==> src/rtl/jsi_exec_core_if.sv <==
// Request/response bundle for jsi_exec_core: operand handshake, result and serial line.
interface jsi_exec_core_if #(
  parameter int DATA_W = 8
);
  logic                  in_valid;
  logic                  in_ready;
  logic [DATA_W-1:0]     op_a;
  logic [DATA_W-1:0]     op_b;
  logic [2:0]            opcode;
  logic [2*DATA_W-1:0]   result;
  logic                  result_valid;
  logic                  busy;
  logic                  tx;

  modport master (
    output in_valid, op_a, op_b, opcode,
    input  in_ready, result, result_valid, busy, tx
  );

  modport slave (
    input  in_valid, op_a, op_b, opcode,
    output in_ready, result, result_valid, busy, tx
  );
endinterface

==> src/rtl/jsi_exec_core.sv <==
// Single-shot ALU that computes one 2*DATA_W result per request and streams it
// out LSB-byte-first as back-to-back UART 8N1 frames.
module jsi_exec_core #(
  parameter int DATA_W       = 8,
  parameter int CLKS_PER_BIT = 16
) (
  input  logic            clk,
  input  logic            rst_n,
  jsi_exec_core_if.slave  bus
);
  localparam int RW     = 2 * DATA_W;
  localparam int NBYTES = (RW + 7) / 8;
  localparam int FW     = NBYTES * 8;
  localparam int CW     = (CLKS_PER_BIT > 1) ? $clog2(CLKS_PER_BIT) : 1;
  localparam int BCW    = (NBYTES > 1) ? $clog2(NBYTES) : 1;

  localparam logic [CW-1:0]  CLK_LAST  = CW'(CLKS_PER_BIT - 1);
  localparam logic [BCW-1:0] BYTE_LAST = BCW'(NBYTES - 1);

  typedef enum logic [2:0] {
    IDLE     = 3'd0,
    EXEC     = 3'd1,
    TX_START = 3'd2,
    TX_DATA  = 3'd3,
    TX_STOP  = 3'd4
  } state_t;

  state_t            state_reg;
  logic [DATA_W-1:0] a_reg;
  logic [DATA_W-1:0] b_reg;
  logic [2:0]        op_reg;
  logic [RW-1:0]     result_reg;
  logic              result_valid_reg;
  logic              busy_reg;
  logic              in_ready_reg;
  logic              tx_reg;
  logic [CW-1:0]     clk_cnt_reg;
  logic [2:0]        bit_cnt_reg;
  logic [BCW-1:0]    byte_cnt_reg;
  logic [FW-1:0]     shift_reg;

  logic [RW-1:0]     a_ext;
  logic [RW-1:0]     b_ext;
  logic [RW-1:0]     alu_next;
  logic              bit_end;

  assign bit_end = (clk_cnt_reg == CLK_LAST);

  always_comb begin
    a_ext    = RW'(a_reg);
    b_ext    = RW'(b_reg);
    alu_next = '0;
    case (op_reg)
      3'd0: alu_next = a_ext + b_ext;
      3'd1: alu_next = a_ext - b_ext;
      3'd2: alu_next = a_ext * b_ext;
      3'd3: alu_next = a_ext & b_ext;
      3'd4: alu_next = a_ext | b_ext;
      3'd5: alu_next = a_ext ^ b_ext;
      3'd6: alu_next = a_ext << b_reg[3:0];
      default: alu_next[2:0] = {a_reg > b_reg, a_reg == b_reg, a_reg < b_reg};
    endcase
  end

  always_ff @(posedge clk) begin
    if (!rst_n) begin
      state_reg        <= IDLE;
      a_reg            <= '0;
      b_reg            <= '0;
      op_reg           <= '0;
      result_reg       <= '0;
      result_valid_reg <= 1'b0;
      busy_reg         <= 1'b0;
      in_ready_reg     <= 1'b1;
      tx_reg           <= 1'b1;
      clk_cnt_reg      <= '0;
      bit_cnt_reg      <= '0;
      byte_cnt_reg     <= '0;
      shift_reg        <= '0;
    end else begin
      result_valid_reg <= 1'b0;
      case (state_reg)
        IDLE: begin
          if (bus.in_valid) begin
            a_reg        <= bus.op_a;
            b_reg        <= bus.op_b;
            op_reg       <= bus.opcode;
            busy_reg     <= 1'b1;
            in_ready_reg <= 1'b0;
            state_reg    <= EXEC;
          end
        end
        EXEC: begin
          result_reg       <= alu_next;
          result_valid_reg <= 1'b1;
          shift_reg        <= FW'(alu_next);
          clk_cnt_reg      <= '0;
          bit_cnt_reg      <= '0;
          byte_cnt_reg     <= '0;
          tx_reg           <= 1'b0;
          state_reg        <= TX_START;
        end
        TX_START: begin
          if (bit_end) begin
            clk_cnt_reg <= '0;
            tx_reg      <= shift_reg[0];
            state_reg   <= TX_DATA;
          end else begin
            clk_cnt_reg <= clk_cnt_reg + CW'(1);
          end
        end
        TX_DATA: begin
          if (bit_end) begin
            clk_cnt_reg <= '0;
            // Shifting per bit leaves the next byte aligned at bit 0 after 8 bits.
            shift_reg   <= shift_reg >> 1;
            if (bit_cnt_reg == 3'd7) begin
              bit_cnt_reg <= '0;
              tx_reg      <= 1'b1;
              state_reg   <= TX_STOP;
            end else begin
              bit_cnt_reg <= bit_cnt_reg + 3'd1;
              tx_reg      <= shift_reg[1];
            end
          end else begin
            clk_cnt_reg <= clk_cnt_reg + CW'(1);
          end
        end
        TX_STOP: begin
          if (bit_end) begin
            clk_cnt_reg <= '0;
            if (byte_cnt_reg == BYTE_LAST) begin
              byte_cnt_reg <= '0;
              busy_reg     <= 1'b0;
              in_ready_reg <= 1'b1;
              state_reg    <= IDLE;
            end else begin
              byte_cnt_reg <= byte_cnt_reg + BCW'(1);
              tx_reg       <= 1'b0;
              state_reg    <= TX_START;
            end
          end else begin
            clk_cnt_reg <= clk_cnt_reg + CW'(1);
          end
        end
        default: begin
          busy_reg     <= 1'b0;
          in_ready_reg <= 1'b1;
          tx_reg       <= 1'b1;
          state_reg    <= IDLE;
        end
      endcase
    end
  end

  assign bus.in_ready     = in_ready_reg;
  assign bus.result       = result_reg;
  assign bus.result_valid = result_valid_reg;
  assign bus.busy         = busy_reg;
  assign bus.tx           = tx_reg;
endmodule

==> src/flat_wrapper.sv <==
// flat-port wrapper written by rule: the top's interface ports become plain ports
module jsi_exec_core_flat 
#(
  parameter int DATA_W       = 8,
  parameter int CLKS_PER_BIT = 16
)
  (clk, rst_n, bus_in_valid, bus_op_a, bus_op_b, bus_opcode, bus_in_ready, bus_result, bus_result_valid, bus_busy, bus_tx);
  jsi_exec_core_if #(.DATA_W(DATA_W)) bus_i ();
  input  logic clk;
  input  logic rst_n;
  input wire logic [$bits(bus_i.in_valid)-1:0] bus_in_valid;
  input wire logic [$bits(bus_i.op_a)-1:0] bus_op_a;
  input wire logic [$bits(bus_i.op_b)-1:0] bus_op_b;
  input wire logic [$bits(bus_i.opcode)-1:0] bus_opcode;
  output wire logic [$bits(bus_i.in_ready)-1:0] bus_in_ready;
  output wire logic [$bits(bus_i.result)-1:0] bus_result;
  output wire logic [$bits(bus_i.result_valid)-1:0] bus_result_valid;
  output wire logic [$bits(bus_i.busy)-1:0] bus_busy;
  output wire logic [$bits(bus_i.tx)-1:0] bus_tx;
  assign bus_i.in_valid = bus_in_valid;
  assign bus_i.op_a = bus_op_a;
  assign bus_i.op_b = bus_op_b;
  assign bus_i.opcode = bus_opcode;
  assign bus_in_ready = bus_i.in_ready;
  assign bus_result = bus_i.result;
  assign bus_result_valid = bus_i.result_valid;
  assign bus_busy = bus_i.busy;
  assign bus_tx = bus_i.tx;
  jsi_exec_core #(.DATA_W(DATA_W), .CLKS_PER_BIT(CLKS_PER_BIT)) u_core (.clk(clk), .rst_n(rst_n), .bus(bus_i));
endmodule
==> config.mk <==
export PLATFORM = ihp-sg13g2
export DESIGN_NAME = jsi_exec_core_flat
export DESIGN_NICKNAME = d
export VERILOG_FILES = /design/src/rtl/jsi_exec_core_if.sv /design/src/rtl/jsi_exec_core.sv /design/src/flat_wrapper.sv
export SDC_FILE = /design/constraint.sdc
export NUM_CORES = 1
export LEC_CHECK = 0
export ABC_AREA = 1
export BUFFER_PORTS_ARGS = -buffer_cell sg13g2_buf_2
export CORE_MARGIN = 24
export CORE_UTILIZATION = 55
export DETAILED_ROUTE_END_ITERATION = 8
export HOLD_SLACK_MARGIN = 0.06
export PLACE_DENSITY = 0.81
export RECOVER_POWER = 100
export SLEW_MARGIN = 20
export SYNTH_ARGS = -nofsm -noshare
export SYNTH_HDL_FRONTEND = slang
export SYNTH_SLANG_ARGS = --single-unit
==> constraint.sdc <==
create_clock -name clk -period 4.08 [get_ports clk]
set_input_delay 0.204 -clock clk [delete_from_list [all_inputs] [get_ports clk]]
set_output_delay 0.204 -clock clk [all_outputs]
set_load 0.005 [all_outputs]
==> results_tabular.tex, run 1 <==
\begin{tabular}{lr}
\hline
Metric & Value \\
\hline
\multicolumn{2}{l}{\textbf{Clocking}} \\
\quad Clock-pin slew of the registers on the worst-case setup and hold paths & 0.03 ns \\
\quad Number of buffers inserted for hold repair after clock tree synthesis & 0 \\
\quad \# resized after CTS & 0 \\
\quad Post-CTS Repair Setup Buffers & 0 \\
\quad Count of clock tree sinks & 66 \\
\quad Number of buffers on the longest clock path & 2 \\
\quad TritonCTS Buffers & 17 \\
\quad Root buffer cell & buf\_8 \\
\quad Skew-Pair Late Insertion Delay & 0.30 ns \\
\quad CTS H-tree lvls & 4 \\
\quad TritonCTS clock tree & built \\
\multicolumn{2}{l}{\textbf{Timing}} \\
\quad TNS Setup & 0 ns \\
\quad Final setup violation count & 0 \\
\quad Maximum operating frequency & 323.3 MHz \\
\quad Final Hold Fails & 0 \\
\quad Final period utilization & 0.7582 \\
\quad Clock skew after layout & 0.01923 ns \\
\quad Worst-margin pin slew & 0.6059 ns \\
\quad Setup repair after global routing missed its margin & false \\
\quad Max-slew violations & 0 \\
\quad Post-layout min period & 3.094 ns \\
\quad Pins over their fanout limit & 1 \\
\quad Slew headroom & 0.7584 \\
\multicolumn{2}{l}{\textbf{Floorplanning}} \\
\quad Number of top-level design ports & 42 \\
\quad Tap cells & 0 \\
\quad Die height & 193.0 um \\
\quad Overall die area & 37250 um\^{}2 \\
\quad Horizontal die dimension & 193.0 um \\
\quad Initial cell density of the core & 0.5704 \\
\quad Core Region & 20270 um\^{}2 \\
\quad Row Count & 37 \\
\multicolumn{2}{l}{\textbf{Logic synthesis}} \\
\quad Synthesized netlist cell count & 1015 \\
\quad Distinct cell type count after synthesis & 33 \\
\quad Sequential area share after synthesis & 0.2796 \\
\quad Synth Flop Type & dfrbpq\_1 \\
\quad Post-Synthesis Mean Instance Area & 11.39 um\^{}2 \\
\quad Number of warnings printed during yosys synthesis & 1 \\
\quad Number of synthesized register bits & 66 \\
\quad Synthesized cell area & 11560 um\^{}2 \\
\multicolumn{2}{l}{\textbf{Setup path}} \\
\quad Maximum fanout along the worst path & 7 \\
\quad Critical-path cell with the highest stage delay & dfrbpq\_1 \\
\quad Kind of critical path & reg -> reg \\
\quad CP Data Arrival Time & 3.27 ns \\
\quad Required time of the worst setup path & 4.26 ns \\
\quad Critical Path Source Type & flop \\
\quad CP most frequent cell & nand2\_1 \\
\quad Crit-path max cell delay & 0.29 ns \\
\quad Nature of the critical path endpoint & flop \\
\quad Cell type group with the largest total delay on the critical path & simple AND/OR/NAND/NOR gates \\
\quad Worst path bufs/invs & 2 \\
\multicolumn{2}{l}{\textbf{Global routing}} \\
\quad Largest net degree at the start of global routing & 17 \\
\quad Number of antenna violations at the first check in global routing & 0 \\
\quad Via count of the first global-routing pass & 6519 \\
\quad Overall routing resource usage & 0.08796 \\
\quad Gr ovfl total & 0 \\
\quad Wire length of the first global-routing pass & 38540 um \\
\multicolumn{2}{l}{\textbf{Routing}} \\
\quad Post-detailed-route DRC marker count & 0 \\
\quad DRT iter0 DRCs & 420 \\
\quad Total iterations of the first detailed-routing run & 4 \\
\quad Total number of vias & 6609 \\
\quad Wire per inst & between 20 and 25 um \\
\quad Post-detailed-routing wire length & 23740 um \\
\quad Vias per cell & 5.737 \\
\quad Routed Antenna Nets & 0 \\
\multicolumn{2}{l}{\textbf{Cells and area}} \\
\quad Highest-count cells in the layout ignoring fill and taps & nand2\_1, inv\_1, nor2\_1 \\
\quad Final design area excluding fillers & between 10000 and 15000 um\^{}2 \\
\quad Number of standard cells in the final layout excluding fillers & 1152 \\
\quad P\&R area growth vs syn & 12.19\% \\
\quad Layout cell share with drive strength beyond 1 & 0.06771 \\
\quad Most frequent standard cell in the layout excluding fill and tap cells & nand2\_1 \\
\quad Total inserted antenna cells & 0 \\
\quad Fin nets & 1162 \\
\quad Filler cell count in the final layout & 1140 \\
\multicolumn{2}{l}{\textbf{Placement}} \\
\quad Half-perimeter wire length of the detailed placement result & 19510 um \\
\quad Input/output buffers & 41 \\
\quad Cell Count Post-Placement & about 1100 \\
\quad Post-detailed-placement cell area & 12220 um\^{}2 \\
\quad Final GP Congestion & roughly 0.56 \\
\multicolumn{2}{l}{\textbf{Outcome}} \\
\quad Violations in the final reports & max-fanout violations \\
\quad Run status & complete, but fails checks \\
\multicolumn{2}{l}{\textbf{Power}} \\
\quad Largest voltage drop on the vdd net & 4917 uV \\
\quad Leakage dissipation & 509.5 nW \\
\quad Areal power density over the cells & 243.9 nW/um\^{}2 \\
\multicolumn{2}{l}{\textbf{Min path}} \\
\quad Hold/Removal Path Class & in -> reg \\
\multicolumn{2}{l}{\textbf{Flow run}} \\
\quad Max-cap check violation count & 0 \\
\hline
\end{tabular}
==> metrics by stage <==
step | setup WS, ns | utilization | hold slack (ns) | total power, mW
after floorplan | 1.713 | - | 0.2701 | 2.062
after global placement | 1.272 | 0.6028 | 0.2807 | 2.298
after detailed placement | 1.211 | 0.6028 | 0.2867 | 2.315
after CTS | 1.242 | 0.6435 | 0.1072 | 3.175
after global routing | 0.6154 | 0.6400 | 0.1152 | 3.353
final | 0.9864 | 0.6400 | 0.1206 | 3.165
==> power by group <==
part	internal, mW	switching [mW]
Combinational	0.406	0.762
Sequential	1.07	0.0867
Clock	0.596	0.247
Total	2.07	1.10
==> cells by family after synthesis <==
group,count (synthesis),synth area share
flip-flops,66,0.2796
XOR/XNOR,68,0.08535
AND/OR/NAND/NOR,471,0.3392
buffers and inverters,197,0.1158
other,1,0.0006276
multiplexers,2,0.003138
AO/OA/AOI/OAI,210,0.1763
==> worst reg2reg max path: cells and delay by family (launching register included) <==
family,cells,stage delay [ns]
AND/OR/NAND/NOR,28,2.28
flip-flops,1,0.29
buffers and inverters,2,0.26
AO/OA/AOI/OAI,1,0.16
==> final timing paths <==
check                                     start                                 end  slack (ns)  depth (start not counted)
max                u_core.b_reg[3]$_SDFFE_PN0P_   u_core.shift_reg[15]$_SDFFE_PN0P_        0.99                         31
min                               bus_opcode[1]       u_core.op_reg[1]$_SDFFE_PN0P_        0.12                          3
max reg2reg        u_core.b_reg[3]$_SDFFE_PN0P_   u_core.shift_reg[15]$_SDFFE_PN0P_        0.99                         31
min reg2reg  u_core.bus.result[11]$_SDFFE_PN0P_  u_core.bus.result[11]$_SDFFE_PN0P_        0.30                          2
==> metal layers <==
metal	wire length (um)	GRT usage	share of wire
Metal5	5	0	0.00021
Metal4	1370	0.001569	0.058
Metal3	10650	0.1420	0.45
Metal2	11710	0.2166	0.49
==> cell type report <==
cell class                 instances  area (um^2)  area share
clock buffer                      17        749.3     0.05775
sequential                        66         3233      0.2492
clock inverter                    14        76.20    0.005873
timing repair buffer              81        626.0     0.04824
tie                               66        479.0     0.03692
multi-input combinational        751         6949      0.5356
inverter                         157        861.8     0.06642
==> Yosys cell counts, types with 8 or more instances <==
library cell / n / area, um^2
nand2_1: 174 / 1263
inv_1: 155 / 843.7
nor2_1: 92 / 667.7
o21ai_1: 89 / 807.4
a21oi_1: 81 / 734.8
nand3_1: 73 / 662.3
dfrbpq_1: 66 / 3233
xnor2_1: 45 / 653.2
nand2_2: 40 / 435.5
nor3_1: 25 / 226.8
xor2_1: 23 / 333.8
buf_1: 22 / 159.7
a22oi_1: 20 / 217.0
nor2b_1: 20 / 181.4
nand2b_1: 16 / 145.2
nor4_1: 9 / 97.98
a221oi_1: 8 / 116.1
Power figures use the tool's default switching activity.
==> run 2, diff against run 1 <==
--- a/config.mk
+++ b/config.mk
@@ -11,7 +11,7 @@
 export CORE_UTILIZATION = 55
 export DETAILED_ROUTE_END_ITERATION = 8
 export HOLD_SLACK_MARGIN = 0.06
-export PLACE_DENSITY = 0.81
+export PLACE_DENSITY = 0.84
 export RECOVER_POWER = 100
 export SLEW_MARGIN = 20
 export SYNTH_ARGS = -nofsm -noshare
==> constraint.sdc (replaced) <==
create_clock -name clk -period 2.78 [get_ports clk]
set_input_delay 0.139 -clock clk [delete_from_list [all_inputs] [get_ports clk]]
set_output_delay 0.139 -clock clk [all_outputs]
set_load 0.005 [all_outputs]
==> run 2 against run 1 <==
Net effect:
- the flow still finishes with violations (max-fanout violations)
- final cell count grew 5.2%
- sequential power grew 50%
- register-to-register slack lost 0.90 ns
- combinational power grew 57%
- clock-buffer cell count is the same
- clock skew grew 0.00057 ns
- fmax grew 15%
- flip-flop and latch count is the same
- clock power grew 48%
- hold slack lost 0.047 ns
==> results_tabular.tex, run 2 (synthesis results as in run 1) <==
\begin{tabular}{lr}
\hline
Metric & Value \\
\hline
\multicolumn{2}{l}{\textbf{Timing}} \\
\quad Final Hold Fails & 0 (unchanged) \\
\quad Clock skew after layout & 0.01980 ns (+0.0005688 ns) \\
\quad Final setup violation count & 0 (unchanged) \\
\quad Maximum operating frequency & 371.8 MHz (+15\%) \\
\quad Post-layout min period & 2.690 ns (-0.4041 ns) \\
\quad Setup repair after global routing missed its margin & true \\
\quad Max-slew violations & 0 (unchanged) \\
\quad Slew headroom & 0.8097 (+0.05133) \\
\quad Final period utilization & 0.9674 (+0.2092) \\
\quad Worst-margin pin slew & 0.4772 ns (-0.1287 ns) \\
\quad Pins over their fanout limit & 1 (unchanged) \\
\quad Worst hold slack after final layout & 0.07395 ns (-0.04662 ns) \\
\quad Worst path setup slack after routing & 0.09049 ns (-0.8959 ns) \\
\multicolumn{2}{l}{\textbf{Floorplanning}} \\
\quad Tap cells & 0 (unchanged) \\
\quad Overall die area & 37250 um\^{}2 (unchanged) \\
\quad Initial cell density of the core & 0.5704 (unchanged) \\
\quad Core Region & 20270 um\^{}2 (unchanged) \\
\quad Horizontal die dimension & 193.0 um (unchanged) \\
\quad Die height & 193.0 um (unchanged) \\
\quad Row Count & 37 (unchanged) \\
\quad Number of top-level design ports & 42 (unchanged) \\
\multicolumn{2}{l}{\textbf{Clocking}} \\
\quad Clock-pin slew of the registers on the worst-case setup and hold paths & 0.03 ns (about the same) \\
\quad TritonCTS Buffers & 17 (unchanged) \\
\quad TritonCTS clock tree & built \\
\quad Root buffer cell & buf\_8 \\
\quad Number of buffers on the longest clock path & 2 (unchanged) \\
\quad CTS H-tree lvls & 4 (unchanged) \\
\quad Skew-Pair Late Insertion Delay & 0.30 ns (about the same) \\
\quad Count of clock tree sinks & 66 (unchanged) \\
\multicolumn{2}{l}{\textbf{Routing}} \\
\quad Post-detailed-routing wire length & 26360 um (+11\%) \\
\quad Total iterations of the first detailed-routing run & 5 (+1) \\
\quad Wire per inst & 21.75 um (+5.6\%) \\
\quad Total number of vias & 7158 (+8.3\%) \\
\quad Routed Antenna Nets & 0 (unchanged) \\
\quad Post-detailed-route DRC marker count & 0 (unchanged) \\
\quad DRT iter0 DRCs & 519 (+24\%) \\
\quad Vias per cell & 5.906 (+2.9\%) \\
\multicolumn{2}{l}{\textbf{Flow run}} \\
\quad Max-cap check violation count & 0 (unchanged) \\
\multicolumn{2}{l}{\textbf{Placement}} \\
\quad Half-perimeter wire length of the detailed placement result & 20230 um (+3.7\%) \\
\quad Final GP Congestion & 0.5312 (-5.6\%) \\
\quad Input/output buffers & 41 (unchanged) \\
\quad Worst-case setup slack after placement & 0.08020 ns (-1.131 ns) \\
\quad Post-detailed-placement cell area & 12310 um\^{}2 (+0.74\%) \\
\multicolumn{2}{l}{\textbf{Cells and area}} \\
\quad Fin nets & 1222 (+5.2\%) \\
\quad Layout cell share with drive strength beyond 1 & 0.09983 (+0.03213) \\
\quad Most frequent standard cell in the layout excluding fill and tap cells & inv\_1 \\
\quad P\&R area growth vs syn & 18.31\% \\
\quad Final design area excluding fillers & 13680 um\^{}2 (+5.5\%) \\
\quad Filler cell count in the final layout & 1065 (-6.6\%) \\
\quad Area taken by multi-input logic gates & 7045 um\^{}2 (+1.4\%) \\
\quad Total inserted antenna cells & 0 (unchanged) \\
\quad Highest-count cells in the layout ignoring fill and taps & inv\_1, nand2\_1, buf\_1 \\
\quad Total area of sequential cells & 3253 um\^{}2 (+0.62\%) \\
\multicolumn{2}{l}{\textbf{Power}} \\
\quad Largest voltage drop on the vdd net & 8902 uV (+81\%) \\
\quad Areal power density over the cells & 351.5 nW/um\^{}2 (+44\%) \\
\quad PnR Total Power & 4.809 mW (+52\%) \\
\quad Leakage dissipation & 485.0 nW (-4.8\%) \\
\multicolumn{2}{l}{\textbf{Global routing}} \\
\quad Number of antenna violations at the first check in global routing & 0 (unchanged) \\
\quad Via count of the first global-routing pass & 6721 (+3.1\%) \\
\quad Largest net degree at the start of global routing & 17 (unchanged) \\
\quad Overall routing resource usage & 0.09231 (+0.004343) \\
\quad Gr ovfl total & 0 (unchanged) \\
\quad Wire length of the first global-routing pass & 40190 um (+4.3\%) \\
\multicolumn{2}{l}{\textbf{Setup path}} \\
\quad Critical Path Source Type & flop \\
\quad Nature of the critical path endpoint & flop \\
\quad Maximum fanout along the worst path & 6 (-1) \\
\quad CP Data Arrival Time & 2.87 ns (-0.40 ns) \\
\quad Kind of critical path & reg -> reg \\
\quad Required time of the worst setup path & 2.96 ns (-1.30 ns) \\
\multicolumn{2}{l}{\textbf{Min path}} \\
\quad Hold/Removal Path Class & in -> reg \\
\multicolumn{2}{l}{\textbf{Outcome}} \\
\quad Violations in the final reports & max-fanout violations \\
\quad Run status & complete, but fails checks \\
\hline
\end{tabular}
## run 2: cell types whose count changed in the layout (fill, tap and decap cells not counted), moves of 2 or more
cell / previous run / this run
buf_2: 21 / 29
nand2_2: 30 / 48
dfrbpq_2: 0 / 11
dfrbpq_1: 66 / 55
nand2_1: 184 / 166
nor4_2: 0 / 2
buf_1: 60 / 97
nor4_1: 9 / 7
dlygate4sd3_1: 0 / 13
## run 2: critical path: stages, from the launching register on
cell	delay (ns)
dfrbpq_2	0.23
nand2_2	0.10
buf_1	0.10
xnor2_1	0.13
xnor2_1	0.15
nand3_1	0.15
nand3_1	0.10
nand3_1	0.11
a21oi_1	0.14
a21oi_2	0.07
o21ai_1	0.18
nand2_2	0.08
nand2_2	0.05
nand2_1	0.06
nand2_2	0.05
nand2_2	0.07
nand3_1	0.05
nand3_1	0.12
nand2_2	0.05
nand3_1	0.11
nand2_2	0.05
nand3_1	0.14
nand3_1	0.10
nand2_2	0.06
nand2_2	0.06
nand2_2	0.05
## run 2: worst paths after layout
path / from / to / slack [ns] / cells past startpoint
setup reg to reg: u_core.b_reg[3]$_SDFFE_PN0P_ / u_core.bus.result[14]$_SDFFE_PN0P_ / 0.09 / 25
setup / recovery: u_core.b_reg[3]$_SDFFE_PN0P_ / u_core.bus.result[14]$_SDFFE_PN0P_ / 0.09 / 25
hold reg to reg: u_core.bus.result[5]$_SDFFE_PN0P_ / u_core.bus.result[5]$_SDFFE_PN0P_ / 0.30 / 2
hold / removal: bus_op_b[4] / u_core.b_reg[4]$_SDFFE_PN0P_ / 0.07 / 3
## run 2: area by class of cell
| type | instances | area share |
|---|---|---|
| Multi-Input combinational cell | 751 | 0.5149 |
| Sequential cell | 66 | 0.2378 |
| Timing Repair Buffer | 141 | 0.08898 |
| Inverter | 157 | 0.06299 |
| Clock buffer | 17 | 0.05477 |
| Tie cell | 66 | 0.03501 |
| Clock inverter | 14 | 0.005570 |
## run 2: power by group
part	internal, mW	total [mW]	switching, mW
registers	1.58	1.72	0.144
logic	0.670	1.84	1.17
clock network	0.876	1.25	0.377
## run 2: through the flow
stage          setup TNS [ns]  cells    util
6_report                    0   1212  0.6749
3_5_place_dp                0   1133  0.6073
5_1_grt               -0.7772   1212  0.6749
2_1_floorplan               0   1080       -
4_1_cts                     0   1177  0.6585
3_3_place_gp                0   1133  0.6073
## run 2: layer usage
layer   part of all wire  wire length (um)  vias to the layer above  track usage
Metal2              0.50             13080                     3160       0.2315
Metal4             0.082              2159                        8     0.004827
Metal3              0.42             11080                      344       0.1433
Metal5            0.0016                43                        -            0
Metal1                 -                 -                     3646            -
## run 2: repair_timing
item,4_1_cts,5_1_grt
endpoints found under the hold margin,13,0
hold buffers,13,0
setup buffers,0,35
resized for setup,0,29
setup endpoints to repair,0,16
==> run 3, diff against run 2 <==
==> constraint.sdc (replaced) <==
create_clock -name clk -period 2.78 [get_ports clk]
set_input_delay 0.417 -clock clk [delete_from_list [all_inputs] [get_ports clk]]
set_output_delay 0.417 -clock clk [all_outputs]
set_load 0.005 [all_outputs]
==> run 3 against run 2 <==
Net effect:
- the flow still finishes with violations (max-fanout violations)
- routed wire length is 5.7% lower
- die area unchanged
- combinational power hardly changed
- first-iteration DRC count grew 1.9%
- clock skew decreased by 0.0070 ns
- register-to-register slack better by 0.09 ns
- final cell count shrank 0.50%
- clock power about the same
- core utilization decreased by 0.82 points
- setup slack improved by 0.087 ns
==> results_tabular.tex, run 3 (synthesis results as in run 1) <==
\begin{tabular}{lr}
\hline
Metric & Value \\
\hline
\multicolumn{2}{l}{\textbf{Clocking}} \\
\quad Clock-pin slew of the registers on the worst-case setup and hold paths & 0.03 ns (about the same) \\
\quad Count of clock tree sinks & 66 (unchanged) \\
\quad TritonCTS clock tree & built \\
\quad Skew-Pair Late Insertion Delay & 0.30 ns (about the same) \\
\quad Number of buffers on the longest clock path & 2 (unchanged) \\
\quad Root buffer cell & buf\_8 \\
\quad CTS H-tree lvls & 4 (unchanged) \\
\quad TritonCTS Buffers & 17 (unchanged) \\
\multicolumn{2}{l}{\textbf{Routing}} \\
\quad Wire length the detailed router placed on Metal2 & 12470 um (-4.7\%) \\
\quad DRT iter0 DRCs & 529 (+1.9\%) \\
\quad Total number of vias & 7004 (-2.2\%) \\
\quad Vias per cell & 5.808 (-1.7\%) \\
\quad Total iterations of the first detailed-routing run & 5 (unchanged) \\
\quad Metal3 wire length & 10740 um (-3.1\%) \\
\quad Routed Antenna Nets & 0 (unchanged) \\
\quad Metal4 wire length & 1534 um (-29\%) \\
\quad Top routing layer in use & Metal5 \\
\quad Post-detailed-routing wire length & 24870 um (-5.7\%) \\
\quad Wire per inst & 20.63 um (-5.2\%) \\
\quad Post-detailed-route DRC marker count & 0 (unchanged) \\
\multicolumn{2}{l}{\textbf{Placement}} \\
\quad Cell Count Post-Placement & 1133 (unchanged) \\
\quad Half-perimeter wire length of the detailed placement result & 20210 um (about the same) \\
\quad Post-detailed-placement cell area & 12310 um\^{}2 (about the same) \\
\quad Final GP Congestion & 0.5677 (+6.9\%) \\
\quad Worst-case setup slack after placement & 0.03627 ns (-0.04393 ns) \\
\quad Input/output buffers & 41 (unchanged) \\
\multicolumn{2}{l}{\textbf{Global routing}} \\
\quad Via count of the first global-routing pass & 6659 (-0.92\%) \\
\quad Overall routing resource usage & 0.08876 (-0.003548) \\
\quad Number of antenna violations at the first check in global routing & 0 (unchanged) \\
\quad Wire length of the first global-routing pass & 38890 um (-3.2\%) \\
\quad Gr ovfl total & 0 (unchanged) \\
\quad Largest net degree at the start of global routing & 17 (unchanged) \\
\multicolumn{2}{l}{\textbf{Floorplanning}} \\
\quad Overall die area & 37250 um\^{}2 (unchanged) \\
\quad Die height & 193.0 um (unchanged) \\
\quad Number of top-level design ports & 42 (unchanged) \\
\quad Initial cell density of the core & 0.5704 (unchanged) \\
\quad Horizontal die dimension & 193.0 um (unchanged) \\
\quad Core Region & 20270 um\^{}2 (unchanged) \\
\quad Tap cells & 0 (unchanged) \\
\quad Row Count & 37 (unchanged) \\
\multicolumn{2}{l}{\textbf{Timing}} \\
\quad Worst path setup slack after routing & 0.1771 ns (+0.08662 ns) \\
\quad Clock skew after layout & 0.01282 ns (-0.006980 ns) \\
\quad Setup repair after global routing missed its margin & true \\
\quad Worst hold slack after final layout & 0.2976 ns (+0.2237 ns) \\
\quad Slew headroom & 0.7808 (-0.02888) \\
\quad Final Hold Fails & 0 (unchanged) \\
\quad Max-slew violations & 0 (unchanged) \\
\quad Final period utilization & 0.9363 (-0.03116) \\
\quad Pins over their fanout limit & 1 (unchanged) \\
\quad Maximum operating frequency & 384.2 MHz (+3.3\%) \\
\quad Worst-margin pin slew & 0.5496 ns (+0.07242 ns) \\
\quad Post-layout min period & 2.603 ns (-0.08662 ns) \\
\quad Final setup violation count & 0 (unchanged) \\
\multicolumn{2}{l}{\textbf{Setup path}} \\
\quad Worst path bufs/invs & 2 (+1) \\
\quad Crit-path max cell delay & 0.24 ns (about the same) \\
\quad Cell type group with the largest total delay on the critical path & simple AND/OR/NAND/NOR gates \\
\quad Required time of the worst setup path & 2.95 ns (about the same) \\
\quad Cells along the critical path & nand2\_2, buf\_1, o21ai\_1, xnor2\_1, inv\_1, a21oi\_2, xnor2\_1, xor2\_1, xnor2\_1, xnor2\_1, nand2\_2, nand2\_2, nand2\_2, nand3\_1, nand3\_1, nand2\_2, nand3\_1, nand2\_2, nand3\_1, nand2\_2, nand2\_2, nand2\_2, nand2\_2, nand2\_2 \\
\quad CP most frequent cell & nand2\_2 \\
\quad Kind of critical path & reg -> reg \\
\quad Critical Path Source Type & flop \\
\quad Flop2flop setup slack & 0.18 ns (+0.09 ns) \\
\quad CP Data Arrival Time & 2.78 ns (-0.09 ns) \\
\quad Critical-path cell with the highest stage delay & dfrbpq\_2 \\
\quad Nature of the critical path endpoint & flop \\
\quad Maximum fanout along the worst path & 7 (+1) \\
\multicolumn{2}{l}{\textbf{Power}} \\
\quad Largest voltage drop on the vdd net & 5115 uV (-43\%) \\
\quad Leakage dissipation & 482.4 nW (-0.54\%) \\
\quad Areal power density over the cells & 353.3 nW/um\^{}2 (+0.51\%) \\
\multicolumn{2}{l}{\textbf{Cells and area}} \\
\quad Most frequent standard cell in the layout excluding fill and tap cells & inv\_1 \\
\quad Highest-count cells in the layout ignoring fill and taps & inv\_1, nand2\_1, buf\_1 \\
\quad Number of standard cells in the final layout excluding fillers & 1206 (-0.50\%) \\
\quad Final design area excluding fillers & 13520 um\^{}2 (-1.2\%) \\
\quad Filler cell count in the final layout & 1107 (+3.9\%) \\
\quad Layout cell share with drive strength beyond 1 & 0.09784 (-0.001991) \\
\quad Fin nets & 1216 (-0.49\%) \\
\quad Total inserted antenna cells & 0 (unchanged) \\
\quad P\&R area growth vs syn & 16.87\% \\
\multicolumn{2}{l}{\textbf{Min path}} \\
\quad Hold/Removal Path Class & reg -> reg \\
\multicolumn{2}{l}{\textbf{Outcome}} \\
\quad Run status & complete, but fails checks \\
\quad Violations in the final reports & max-fanout violations \\
\multicolumn{2}{l}{\textbf{Flow run}} \\
\quad Max-cap check violation count & 0 (unchanged) \\
\hline
\end{tabular}
-- run 3: area by class of cell --
type | instances | area (um^2) | share of cell area
Clock buffer | 17 | 749.3 | 0.05544
Clock inverter | 14 | 76.20 | 0.005638
Inverter | 157 | 863.7 | 0.06390
Multi-Input combinational cell | 751 | 7029 | 0.5201
Sequential cell | 66 | 3253 | 0.2407
Tie cell | 66 | 479.0 | 0.03544
Timing Repair Buffer | 135 | 1065 | 0.07880
-- run 3: power by group --
group / total [mW] / internal [mW] / switching (mW)
registers: 1.72 / 1.58 / 0.147
clock network: 1.23 / 0.875 / 0.359
logic: 1.82 / 0.670 / 1.15
total: 4.77 / 3.12 / 1.65
-- run 3: through the flow --
step	util	TNS [ns]	power, mW
3_5_place_dp	0.6074	0	3.429
6_report	0.6666	0	4.775
4_1_cts	0.6481	0	4.679
5_1_grt	0.6666	-0.1485	5.042
2_1_floorplan	-	0	3.026
3_3_place_gp	0.6074	0	3.385
-- run 3: path summary, 6_finish.rpt --
check                               startpoint                            endpoint  cells after the start
setup reg to reg  u_core.b_reg[3]$_SDFFE_PN0P_  u_core.bus.result[15]$_SDFFE_PN0P_                     24
setup / recovery  u_core.b_reg[3]$_SDFFE_PN0P_  u_core.bus.result[15]$_SDFFE_PN0P_                     24
hold / removal      u_core.bus.tx$_SDFFE_PN1P_          u_core.bus.tx$_SDFFE_PN1P_                      2
hold reg to reg     u_core.bus.tx$_SDFFE_PN1P_          u_core.bus.tx$_SDFFE_PN1P_                      2
-- run 3: routing by layer --
layer / vias up / GRT usage
Metal2: 3080 / 0.2201
Metal5: - / 0.001045
Metal4: 8 / 0.0009655
Metal3: 288 / 0.1415
Metal1: 3628 / -
-- run 3: repair_timing --
item,in CTS,in global routing
hold buffers,0,0
gates resized for setup,0,28
setup endpoints to repair,0,10
endpoints found under the hold margin,0,0
setup buffers,0,43
-- run 3: worst register-to-register path, stage delays in order, from the launching register on --
cell and delay (ns):
dfrbpq_2 0.24, nand2_2 0.12, buf_1 0.10, o21ai_1 0.11, xnor2_1 0.17, inv_1 0.10, a21oi_2 0.10, xnor2_1 0.11
xor2_1 0.16, xnor2_1 0.18, xnor2_1 0.18, nand2_2 0.07, nand2_2 0.06, nand2_2 0.05, nand3_1 0.05, nand3_1 0.11
nand2_2 0.05, nand3_1 0.12, nand2_2 0.05, nand3_1 0.11, nand2_2 0.05, nand2_2 0.05, nand2_2 0.04, nand2_2 0.06
nand2_2 0.04
